`src/rtl/decode_redirect_arbiter_if.sv`:
```
// Redirect request/response bundle shared by the decode resolver, the backend recovery
// logic, fetch and decode_redirect_arbiter.
interface decode_redirect_arbiter_if #(
   parameter int PC_WIDTH      = 32,
   parameter int GHIST_WIDTH   = 10,
   parameter int RAS_PTR_WIDTH = 4
);
   logic                     dec_flush_valid;
   logic                     dec_stall;
   logic [PC_WIDTH-1:0]      dec_pc;
   logic [GHIST_WIDTH-1:0]   dec_ghist;
   logic [RAS_PTR_WIDTH-1:0] dec_ras_top;
   logic [RAS_PTR_WIDTH-1:0] dec_ras_tail;

   logic                     be_recover_valid;
   logic [PC_WIDTH-1:0]      be_pc;
   logic [GHIST_WIDTH-1:0]   be_ghist;
   logic [RAS_PTR_WIDTH-1:0] be_ras_top;
   logic [RAS_PTR_WIDTH-1:0] be_ras_tail;

   logic                     fetch_ready;

   logic                     redirect_valid;
   logic [PC_WIDTH-1:0]      redirect_pc;
   logic [GHIST_WIDTH-1:0]   redirect_ghist;
   logic [RAS_PTR_WIDTH-1:0] redirect_ras_top;
   logic [RAS_PTR_WIDTH-1:0] redirect_ras_tail;
   logic                     redirect_src;
   logic                     dec_redirect_accepted;
   logic                     dec_redirect_dropped;
   logic                     busy;

   // Arbiter side
   modport slave (
      input  dec_flush_valid, dec_stall, dec_pc, dec_ghist, dec_ras_top, dec_ras_tail,
      input  be_recover_valid, be_pc, be_ghist, be_ras_top, be_ras_tail,
      input  fetch_ready,
      output redirect_valid, redirect_pc, redirect_ghist, redirect_ras_top, redirect_ras_tail,
      output redirect_src, dec_redirect_accepted, dec_redirect_dropped, busy
   );

   // Requester / fetch side
   modport master (
      output dec_flush_valid, dec_stall, dec_pc, dec_ghist, dec_ras_top, dec_ras_tail,
      output be_recover_valid, be_pc, be_ghist, be_ras_top, be_ras_tail,
      output fetch_ready,
      input  redirect_valid, redirect_pc, redirect_ghist, redirect_ras_top, redirect_ras_tail,
      input  redirect_src, dec_redirect_accepted, dec_redirect_dropped, busy
   );
endinterface

```
`src/rtl/decode_redirect_arbiter.sv`:
```
// Arbitrates decode and backend fetch redirects into one registered slot, backend first,
// and drops wrong-path decode redirects for a short window after a backend redirect.
module decode_redirect_arbiter #(
   parameter int PC_WIDTH        = 32,
   parameter int GHIST_WIDTH     = 10,
   parameter int RAS_PTR_WIDTH   = 4,
   parameter int SUPPRESS_CYCLES = 2
) (
   input logic                        clk,
   input logic                        rst,
   decode_redirect_arbiter_if.slave   bus
);

   typedef enum logic [1:0] {
      ST_IDLE,
      ST_PENDING_DEC,
      ST_PENDING_BE,
      ST_SUPPRESS
   } state_t;

   localparam logic [3:0] LP_SUPPRESS = 4'(SUPPRESS_CYCLES);

   state_t                   r_state;
   logic [3:0]               r_cnt;
   logic                     r_valid;
   logic                     r_busy;
   logic                     r_src;
   logic [PC_WIDTH-1:0]      r_pc;
   logic [GHIST_WIDTH-1:0]   r_ghist;
   logic [RAS_PTR_WIDTH-1:0] r_ras_top;
   logic [RAS_PTR_WIDTH-1:0] r_ras_tail;

   logic w_dec_req;
   logic w_xfer;
   logic w_dec_accept;
   logic w_dec_drop;

   always_comb begin
      w_dec_req    = bus.dec_flush_valid && !bus.dec_stall;
      w_xfer       = r_valid && bus.fetch_ready;
      // Decode only wins from IDLE with no backend request; every other decode request is dropped.
      w_dec_accept = !rst && w_dec_req && (r_state == ST_IDLE) && !bus.be_recover_valid;
      w_dec_drop   = !rst && w_dec_req && !w_dec_accept;
   end

   always_ff @(posedge clk) begin
      if (rst) begin
         r_state    <= ST_IDLE;
         r_cnt      <= '0;
         r_valid    <= 1'b0;
         r_busy     <= 1'b0;
         r_src      <= 1'b0;
         r_pc       <= '0;
         r_ghist    <= '0;
         r_ras_top  <= '0;
         r_ras_tail <= '0;
      end else begin
         // A backend request loads the slot in every state; the newest one always wins.
         if (bus.be_recover_valid) begin
            r_src      <= 1'b1;
            r_pc       <= bus.be_pc;
            r_ghist    <= bus.be_ghist;
            r_ras_top  <= bus.be_ras_top;
            r_ras_tail <= bus.be_ras_tail;
         end else if (w_dec_accept) begin
            r_src      <= 1'b0;
            r_pc       <= bus.dec_pc;
            r_ghist    <= bus.dec_ghist;
            r_ras_top  <= bus.dec_ras_top;
            r_ras_tail <= bus.dec_ras_tail;
         end

         case (r_state)
            ST_IDLE: begin
               if (bus.be_recover_valid) begin
                  r_state <= ST_PENDING_BE;
                  r_valid <= 1'b1;
                  r_busy  <= 1'b1;
               end else if (w_dec_req) begin
                  r_state <= ST_PENDING_DEC;
                  r_valid <= 1'b1;
                  r_busy  <= 1'b1;
               end
            end
            ST_PENDING_DEC: begin
               if (bus.be_recover_valid) begin
                  r_state <= ST_PENDING_BE;
               end else if (w_xfer) begin
                  r_state <= ST_IDLE;
                  r_valid <= 1'b0;
                  r_busy  <= 1'b0;
               end
            end
            ST_PENDING_BE: begin
               if (!bus.be_recover_valid && w_xfer) begin
                  r_valid <= 1'b0;
                  if (LP_SUPPRESS == 4'd0) begin
                     r_state <= ST_IDLE;
                     r_busy  <= 1'b0;
                  end else begin
                     r_state <= ST_SUPPRESS;
                     r_cnt   <= LP_SUPPRESS;
                  end
               end
            end
            ST_SUPPRESS: begin
               if (bus.be_recover_valid) begin
                  r_state <= ST_PENDING_BE;
                  r_valid <= 1'b1;
                  r_cnt   <= '0;
               end else if (r_cnt <= 4'd1) begin
                  r_state <= ST_IDLE;
                  r_busy  <= 1'b0;
                  r_cnt   <= '0;
               end else begin
                  r_cnt <= r_cnt - 4'd1;
               end
            end
            default: begin
               r_state <= ST_IDLE;
               r_valid <= 1'b0;
               r_busy  <= 1'b0;
               r_cnt   <= '0;
            end
         endcase
      end
   end

   assign bus.redirect_valid        = r_valid;
   assign bus.redirect_pc           = r_pc;
   assign bus.redirect_ghist        = r_ghist;
   assign bus.redirect_ras_top      = r_ras_top;
   assign bus.redirect_ras_tail     = r_ras_tail;
   assign bus.redirect_src          = r_src;
   assign bus.dec_redirect_accepted = w_dec_accept;
   assign bus.dec_redirect_dropped  = w_dec_drop;
   assign bus.busy                  = r_busy;

endmodule

```
`src/flat_wrapper.sv`:
```
// flat-port wrapper written by rule: the top's interface ports become plain ports
module decode_redirect_arbiter_flat 
#(
   parameter int PC_WIDTH        = 32,
   parameter int GHIST_WIDTH     = 10,
   parameter int RAS_PTR_WIDTH   = 4,
   parameter int SUPPRESS_CYCLES = 2
)
  (clk, rst, bus_dec_flush_valid, bus_dec_stall, bus_dec_pc, bus_dec_ghist, bus_dec_ras_top, bus_dec_ras_tail, bus_be_recover_valid, bus_be_pc, bus_be_ghist, bus_be_ras_top, bus_be_ras_tail, bus_fetch_ready, bus_redirect_valid, bus_redirect_pc, bus_redirect_ghist, bus_redirect_ras_top, bus_redirect_ras_tail, bus_redirect_src, bus_dec_redirect_accepted, bus_dec_redirect_dropped, bus_busy);
  decode_redirect_arbiter_if #(.PC_WIDTH(PC_WIDTH), .GHIST_WIDTH(GHIST_WIDTH), .RAS_PTR_WIDTH(RAS_PTR_WIDTH)) bus_i ();
  input logic clk;
  input logic rst;
  input wire logic [$bits(bus_i.dec_flush_valid)-1:0] bus_dec_flush_valid;
  input wire logic [$bits(bus_i.dec_stall)-1:0] bus_dec_stall;
  input wire logic [$bits(bus_i.dec_pc)-1:0] bus_dec_pc;
  input wire logic [$bits(bus_i.dec_ghist)-1:0] bus_dec_ghist;
  input wire logic [$bits(bus_i.dec_ras_top)-1:0] bus_dec_ras_top;
  input wire logic [$bits(bus_i.dec_ras_tail)-1:0] bus_dec_ras_tail;
  input wire logic [$bits(bus_i.be_recover_valid)-1:0] bus_be_recover_valid;
  input wire logic [$bits(bus_i.be_pc)-1:0] bus_be_pc;
  input wire logic [$bits(bus_i.be_ghist)-1:0] bus_be_ghist;
  input wire logic [$bits(bus_i.be_ras_top)-1:0] bus_be_ras_top;
  input wire logic [$bits(bus_i.be_ras_tail)-1:0] bus_be_ras_tail;
  input wire logic [$bits(bus_i.fetch_ready)-1:0] bus_fetch_ready;
  output wire logic [$bits(bus_i.redirect_valid)-1:0] bus_redirect_valid;
  output wire logic [$bits(bus_i.redirect_pc)-1:0] bus_redirect_pc;
  output wire logic [$bits(bus_i.redirect_ghist)-1:0] bus_redirect_ghist;
  output wire logic [$bits(bus_i.redirect_ras_top)-1:0] bus_redirect_ras_top;
  output wire logic [$bits(bus_i.redirect_ras_tail)-1:0] bus_redirect_ras_tail;
  output wire logic [$bits(bus_i.redirect_src)-1:0] bus_redirect_src;
  output wire logic [$bits(bus_i.dec_redirect_accepted)-1:0] bus_dec_redirect_accepted;
  output wire logic [$bits(bus_i.dec_redirect_dropped)-1:0] bus_dec_redirect_dropped;
  output wire logic [$bits(bus_i.busy)-1:0] bus_busy;
  assign bus_i.dec_flush_valid = bus_dec_flush_valid;
  assign bus_i.dec_stall = bus_dec_stall;
  assign bus_i.dec_pc = bus_dec_pc;
  assign bus_i.dec_ghist = bus_dec_ghist;
  assign bus_i.dec_ras_top = bus_dec_ras_top;
  assign bus_i.dec_ras_tail = bus_dec_ras_tail;
  assign bus_i.be_recover_valid = bus_be_recover_valid;
  assign bus_i.be_pc = bus_be_pc;
  assign bus_i.be_ghist = bus_be_ghist;
  assign bus_i.be_ras_top = bus_be_ras_top;
  assign bus_i.be_ras_tail = bus_be_ras_tail;
  assign bus_i.fetch_ready = bus_fetch_ready;
  assign bus_redirect_valid = bus_i.redirect_valid;
  assign bus_redirect_pc = bus_i.redirect_pc;
  assign bus_redirect_ghist = bus_i.redirect_ghist;
  assign bus_redirect_ras_top = bus_i.redirect_ras_top;
  assign bus_redirect_ras_tail = bus_i.redirect_ras_tail;
  assign bus_redirect_src = bus_i.redirect_src;
  assign bus_dec_redirect_accepted = bus_i.dec_redirect_accepted;
  assign bus_dec_redirect_dropped = bus_i.dec_redirect_dropped;
  assign bus_busy = bus_i.busy;
  decode_redirect_arbiter #(.PC_WIDTH(PC_WIDTH), .GHIST_WIDTH(GHIST_WIDTH), .RAS_PTR_WIDTH(RAS_PTR_WIDTH), .SUPPRESS_CYCLES(SUPPRESS_CYCLES)) u_core (.clk(clk), .rst(rst), .bus(bus_i));
endmodule
```
`config.mk`:
```
export PLATFORM = asap7
export DESIGN_NAME = decode_redirect_arbiter_flat
export DESIGN_NICKNAME = d
export VERILOG_FILES = /design/src/rtl/decode_redirect_arbiter_if.sv /design/src/rtl/decode_redirect_arbiter.sv /design/src/flat_wrapper.sv
export SDC_FILE = /design/constraint.sdc
export NUM_CORES = 1
export LEC_CHECK = 0
export BUFFER_PORTS_ARGS = -buffer_cell BUFx2_ASAP7_75t_R
export CAP_MARGIN = 25
export CORE_UTILIZATION = 35
export CORNER = BC
export DETAILED_ROUTE_END_ITERATION = 7
export PLACE_DENSITY = 0.73
export SYNTH_ARGS = -nofsm -noshare
export SYNTH_HDL_FRONTEND = slang
export SYNTH_SLANG_ARGS = --single-unit
```
`constraint.sdc`:
```
# times in ps, capacitances in fF
create_clock -name clk -period 190 [get_ports clk]
set_input_delay 38 -clock clk [delete_from_list [all_inputs] [get_ports clk]]
set_output_delay 38 -clock clk [all_outputs]
set_load 1 [all_outputs]
```
==> results of run 1 <==
==> per-stage QoR <==
step / cells / cell area [sq um] / setup TNS [ps]
after floorplan: 411 / 50.48 / 0
after global placement: 651 / 63.88 / -11.03
after detailed placement: 651 / 63.88 / -29.87
after CTS: 671 / 66.38 / -4.591
after global routing: 671 / 66.66 / -63.32
final: 671 / 66.66 / -8.511
==> cells by family after synthesis <==
family                 after synthesis
AO/OA/AOI/OAI                      120
buffers and inverters              102
flip-flops                          59
AND/OR/NAND/NOR                    130
==> cells in the mapped netlist <==
library cell,instances
AO221x1,1
DFFHQNx1,59
NAND2x1,6
BUFx6f,2
INVx2,1
NOR3x1,1
AO32x1,1
AND3x4,1
BUFx2,22
INVx4,1
BUFx4f,4
AOI211x1,2
AND2x2,3
OR2x2,1
AND3x1,54
AOI21x1,50
OA21x2,3
AND2x4,1
BUFx12f,7
OR4x1,1
OAI21x1,2
NAND2x2,1
INVx1,60
AND5x2,1
AND4x1,2
BUFx3,5
AO22x1,1
OA211x2,52
OR3x1,53
NOR2x1,5
OAI22x1,1
AO21x1,7
==> final timing paths <==
path | to | from | cells past startpoint | slack (ps)
setup / recovery | bus_dec_redirect_accepted | u_core.r_state[0]$_SDFFE_PP0P_ | 4 | -3
hold / removal | u_core.bus.redirect_pc[13]$_SDFFE_PP0P_ | bus_be_pc[13] | 2 | 11
setup reg to reg | u_core.bus.redirect_ghist[2]$_SDFFE_PP0P_ | u_core.r_state[0]$_SDFFE_PP0P_ | 6 | -2
hold reg to reg | u_core.r_cnt[3]$_SDFFE_PP0P_ | u_core.r_cnt[3]$_SDFFE_PP0P_ | 1 | 37
==> placed cells by master, fill, tap and decap left out, types with 5 or more instances in the layout <==
master,netlist,layout
AND3x1,54,53
AO21x1,7,7
AOI21x1,50,50
BUFx2,22,160
BUFx3,5,20
BUFx4,0,9
BUFx6f,2,15
DFFHQNx1,59,59
INVx1,60,60
NAND2x1,6,6
NOR2x1,5,5
OA211x2,52,52
OR3x1,53,53
==> worst register-to-register path: stages (launching register included) <==
cell	delay, ps
DFFHQNx1	42
AND3x4	26
BUFx3	25
BUFx12f	29
AND3x1	21
OR3x1	19
OA211x2	27
==> area by class of cell <==
cell class	count	area share
clock buffers	15	0.02822
multi-input cells	250	0.3882
repair buffers	197	0.2454
inverters	62	0.04156
well taps	88	0.03850
flip-flops and latches	59	0.2581
==> report_power, final <==
group          switching, mW  internal [mW]
combinational          0.193          0.221
sequential            0.0298          0.510
clock                  0.170          0.244
==> registers in the layout (all words and copies together) (netlist names) <==
signal	count
u_core.bus.redirect_src	1
u_core.r_state	2
u_core.bus.busy	1
u_core.bus.redirect_ras_tail	4
u_core.bus.redirect_pc	32
u_core.r_cnt	4
u_core.bus.redirect_valid	1
u_core.bus.redirect_ghist	10
u_core.bus.redirect_ras_top	4
==> per-layer routing <==
| metal | wire length [microns] | share of wire |
|---|---|---|
| M2 | 469 | 0.37 |
| M3 | 568 | 0.45 |
| M4 | 150 | 0.12 |
| M5 | 86 | 0.067 |
| M6 | 0 | 0 |
| M7 | 0 | 0 |
==> repair_timing <==
item	in CTS	in global routing
gates resized for setup	3	4
pin swaps	1	1
setup endpoints to repair	2	24
cloned	0	0
setup buffers	5	0
==> impl_metrics.env, run 1 <==
export IMPL_outcome="finished with violations"
export IMPL_violations="setup timing"
export IMPL_grtUsagem3=0.1464
export IMPL_synthAdderAreaFrac=0
export IMPL_max_slew_margin=0.7064
export IMPL_crit_buf_inv=2
export IMPL_avgSynthCellArea_sq_um=0.1228
export IMPL_cp_arrival_ps=155
export IMPL_cp_data_required_time_ps=152
export IMPL_post_drt_wl_per_cell_microns=1.900
export IMPL_cts_tree="done"
export IMPL_drt_iter0_drc=112
export IMPL_cts_max_level=3
export IMPL_clock_root_buffer="BUFx4"
export IMPL_grt_busiest_layer="M2"
export IMPL_synth_seq_area_share=0.3408
export IMPL_power_density_nw_per_um2=20520
export IMPL_ys_seq_elements=59
export IMPL_final_util=0.4702
export IMPL_numCtsBuffers=9
export IMPL_critPathLaunchType="flop"
export IMPL_cts_sinks=59
export IMPL_yosys_warnings=1
export IMPL_setup_viol=8
export IMPL_fin_crit_ps=192.7
export IMPL_clockBufferDepth=2
export IMPL_finClkSkew_ps=2.847
export IMPL_worst_pin_slew_ps=93.95
export IMPL_post_place_ws_ps=-9.220
export IMPL_grt_overflow=0
export IMPL_dieArea_sq_um=196.3
export IMPL_clk_latency_ps=45
export IMPL_gr_usage_all_layers=0.08050
export IMPL_initial_utilization=0.3560
export IMPL_synth_top_area_share=0.3408
export IMPL_firstDrtPassIters=4
export IMPL_die_x_microns=14.01
export IMPL_grt_use_m2=0.1782
export IMPL_placeableCoreArea_sq_um=141.8
export IMPL_synth_cells=411
export IMPL_critPathSlowestCell="DFFHQNx1"
export IMPL_gp_congestion=0.5522
export IMPL_cts_hold_buf=0
export IMPL_crit_type="reg2out"
export IMPL_synth_compound_area_frac=0.2761
export IMPL_drv_cap=0
export IMPL_nets=685
export IMPL_clock_fmax_ghz=5.189
export IMPL_min_path_type="in2reg"
export IMPL_seq_area_sq_um=17.20
export IMPL_cpPeakStageDelay_ps=43
export IMPL_synthTopCellsByArea="DFFHQNx1, OA211x2, AOI21x1, AND3x1, OR3x1"
export IMPL_rsz0062_at_grt="yes"
export IMPL_synth_simple_gate_area_frac=0.2363
export IMPL_synth_area_sq_um=50.48
export IMPL_nFillCells=717
export IMPL_grt_max_degree=58
export IMPL_critPathMaxFanout=5
export IMPL_peakVddDrop_uv=5136
export IMPL_drive_above_1_share=0.4768
export IMPL_yosysTopAreaCell="DFFHQNx1"
export IMPL_grt_util_m4=0.03029
export IMPL_multi_input_area_sq_um=25.88
export IMPL_pin_count=161
export IMPL_dp_hpwl_microns=954.3
export IMPL_finalMaxSlewViolations=0
export IMPL_leakage_nw=40.35
export IMPL_hold_violations=0
export IMPL_grt_first_pass_wirelength_microns=2049
export IMPL_totalWireLength_microns=1275
export IMPL_synth_comb_area_leader="compound AO/OA/AOI/OAI gates"
export IMPL_synth_cell_type_count=32
export IMPL_vias=4474
export IMPL_fin_ws_ps=-2.710
export IMPL_ant_nets=0
export IMPL_synth_xor_area_frac=0
export IMPL_cp_cell_sequence="AND3x4, BUFx12f, AND2x4, BUFx6f"
export IMPL_die_h_microns=14.01
export IMPL_synth_fp_nets=517
export IMPL_grt_pass1_vias=4560
export IMPL_power_total_mw=1.368
export IMPL_antenna_cells=0
export IMPL_worst_setup_path_end_kind="output port"
export IMPL_fp_row_count=44
export IMPL_area_growth_pct=32.06
export IMPL_clkSlewWorstSetupHoldPaths_ps=15
export IMPL_finalCritPeriodShare=1.014
export IMPL_drc=0
export IMPL_critPathTopFamily="flip-flops"
export IMPL_hold_ws_ps=11.10
export IMPL_viasPerCell=6.668
export IMPL_port_buffers=160
Power figures use the tool's default switching activity.
==> run 2: changes to the inputs <==
--- a/config.mk
+++ b/config.mk
@@ -7,10 +7,12 @@
 export LEC_CHECK = 0
 export BUFFER_PORTS_ARGS = -buffer_cell BUFx2_ASAP7_75t_R
 export CAP_MARGIN = 25
-export CORE_UTILIZATION = 35
+export CELL_PAD_IN_SITES_DETAIL_PLACEMENT = 1
+export CELL_PAD_IN_SITES_GLOBAL_PLACEMENT = 2
+export CORE_UTILIZATION = 30
 export CORNER = BC
 export DETAILED_ROUTE_END_ITERATION = 7
-export PLACE_DENSITY = 0.73
+export PLACE_DENSITY = 0.94
 export SYNTH_ARGS = -nofsm -noshare
 export SYNTH_HDL_FRONTEND = slang
 export SYNTH_SLANG_ARGS = --single-unit
==> impl_metrics.env, run 2 (same netlist as run 1, synthesis figures left out) <==
export IMPL_vias=4443
export IMPL_port_buffers=160
export IMPL_clock_fmax_ghz=5.109
export IMPL_cts_hold_buf=0
export IMPL_power_density_nw_per_um2=19890
export IMPL_clockBufferDepth=2
export IMPL_initial_utilization=0.3082
export IMPL_cts_tree="done"
export IMPL_clock_root_buffer="BUFx4"
export IMPL_final_common_cell="BUFx2"
export IMPL_dp_hpwl_microns=1071
export IMPL_die_h_microns=14.97
export IMPL_fin_crit_ps=195.7
export IMPL_pin_count=161
export IMPL_grt_max_degree=58
export IMPL_peakVddDrop_uv=3504
export IMPL_post_drt_wl_per_cell_microns=2.094
export IMPL_largest_register_ffs=32
export IMPL_numCtsBuffers=9
export IMPL_worst_pin_slew_ps=93.51
export IMPL_antenna_cells=0
export IMPL_die_x_microns=14.97
export IMPL_outcome="finished with violations"
export IMPL_grt_first_pass_wirelength_microns=2234
export IMPL_cpPeakStageDelay_ps=42
export IMPL_drv_cap=0
export IMPL_cp_cell_sequence="AND3x4, BUFx3, BUFx24, AND3x1, OR3x1, OA211x2"
export IMPL_drc=0
export IMPL_placeableCoreArea_sq_um=163.8
export IMPL_gr_usage_all_layers=0.07697
export IMPL_cp_data_required_time_ps=233
export IMPL_ant_nets=0
export IMPL_firstDrtPassIters=4
export IMPL_cts_max_level=3
export IMPL_worst_setup_path_end_kind="flop"
export IMPL_gp_congestion=0.5539
export IMPL_final_util=0.4037
export IMPL_max_slew_margin=0.7078
export IMPL_nets=680
export IMPL_hold_ws_ps=10.88
export IMPL_crit_type="reg2reg"
export IMPL_leakage_nw=39.47
export IMPL_drive_above_1_share=0.4732
export IMPL_critPathLaunchType="flop"
export IMPL_fp_row_count=47
export IMPL_min_path_type="in2reg"
export IMPL_fin_ws_ps=-5.747
export IMPL_finalCritPeriodShare=1.030
export IMPL_area_growth_pct=30.99
export IMPL_grt_overflow=0
export IMPL_violations="setup timing"
export IMPL_clkSlewWorstSetupHoldPaths_ps=16
export IMPL_hold_violations=0
export IMPL_layout_common_cells="BUFx2, INVx1, DFFHQNx1, AND3x1, OR3x1"
export IMPL_clk_latency_ps=46
export IMPL_critPathSlowestCell="DFFHQNx1"
export IMPL_finClkSkew_ps=3.001
export IMPL_critPathMaxFanout=25
export IMPL_cts_sinks=59
export IMPL_cp_arrival_ps=239
export IMPL_finalMaxSlewViolations=0
export IMPL_rsz0062_at_grt="yes"
export IMPL_setup_viol=8
export IMPL_dieArea_sq_um=224.1
export IMPL_grt_pass1_vias=4584
export IMPL_totalWireLength_microns=1409
export IMPL_viasPerCell=6.602
export IMPL_drt_iter0_drc=162
export IMPL_post_place_ws_ps=-9.773
-- run 2: changes by cell type in the layout (fill, tap and decap cells not counted), sizes merged --
cell | previous run | this run
INV | 62 | 63
BUF | 212 | 207
-- run 2: path summary, 6_finish.rpt --
check,from,slack [ps],end,cells after the start
min,bus_be_pc[21],11,u_core.bus.redirect_pc[21]$_SDFFE_PP0P_,2
min reg2reg,u_core.r_cnt[3]$_SDFFE_PP0P_,37,u_core.r_cnt[3]$_SDFFE_PP0P_,1
max,u_core.r_state[0]$_SDFFE_PP0P_,-6,u_core.bus.redirect_pc[22]$_SDFFE_PP0P_,6
max reg2reg,u_core.r_state[0]$_SDFFE_PP0P_,-6,u_core.bus.redirect_pc[22]$_SDFFE_PP0P_,6
-- run 2: through the flow --
stage	power, mW	cells	TNS (ps)	instance area, sq um
finish	1.315	673	-22.92	66.12
global route	1.359	673	-28.52	66.12
CTS	1.321	673	-2.261	65.99
detailed placement	0.9567	654	-91.40	63.96
global placement	0.9511	654	-34.98	63.96
floorplan	0.8552	411	0	50.48
-- run 2: per-layer routing --
layer | wire length [microns] | share of wire | global-route usage
M2 | 541 | 0.38 | 0.1690
M3 | 647 | 0.46 | 0.1466
M4 | 132 | 0.094 | 0.02464
M5 | 87 | 0.062 | 0.03672
M6 | 0 | 0 | 0
M7 | 0 | 0 | 0
-- run 2: worst max-delay path, delay by kind of cell, from the launching register on --
family	cells	cell delay, ps
AND/OR/NAND/NOR	3	61
buffers and inverters	2	51
flip-flops	1	42
AO/OA/AOI/OAI	1	27
-- run 2: report_power, final --
group	internal, mW	leakage (nW)	switching (mW)
clock	0.190	1.22	0.175
sequential	0.510	9.45	0.0308
combinational	0.218	28.8	0.193
total	0.917	39.5	0.398
-- run 2: area by class of cell --
class                   count  area, sq um
clock buffers              15        1.560
clock inverters             1      0.07290
fillers                  1087        97.66
inverters                  62        2.770
multi-input cells         250        25.88
flip-flops and latches     59        17.20
well taps                  94        2.741
repair buffers            192        15.89
-- run 2: repair_timing --
item / CTS / global route
setup buffers: 3 / 0
resized for setup: 4 / 2
setup endpoints to repair: 2 / 32
pin swaps: 1 / 1
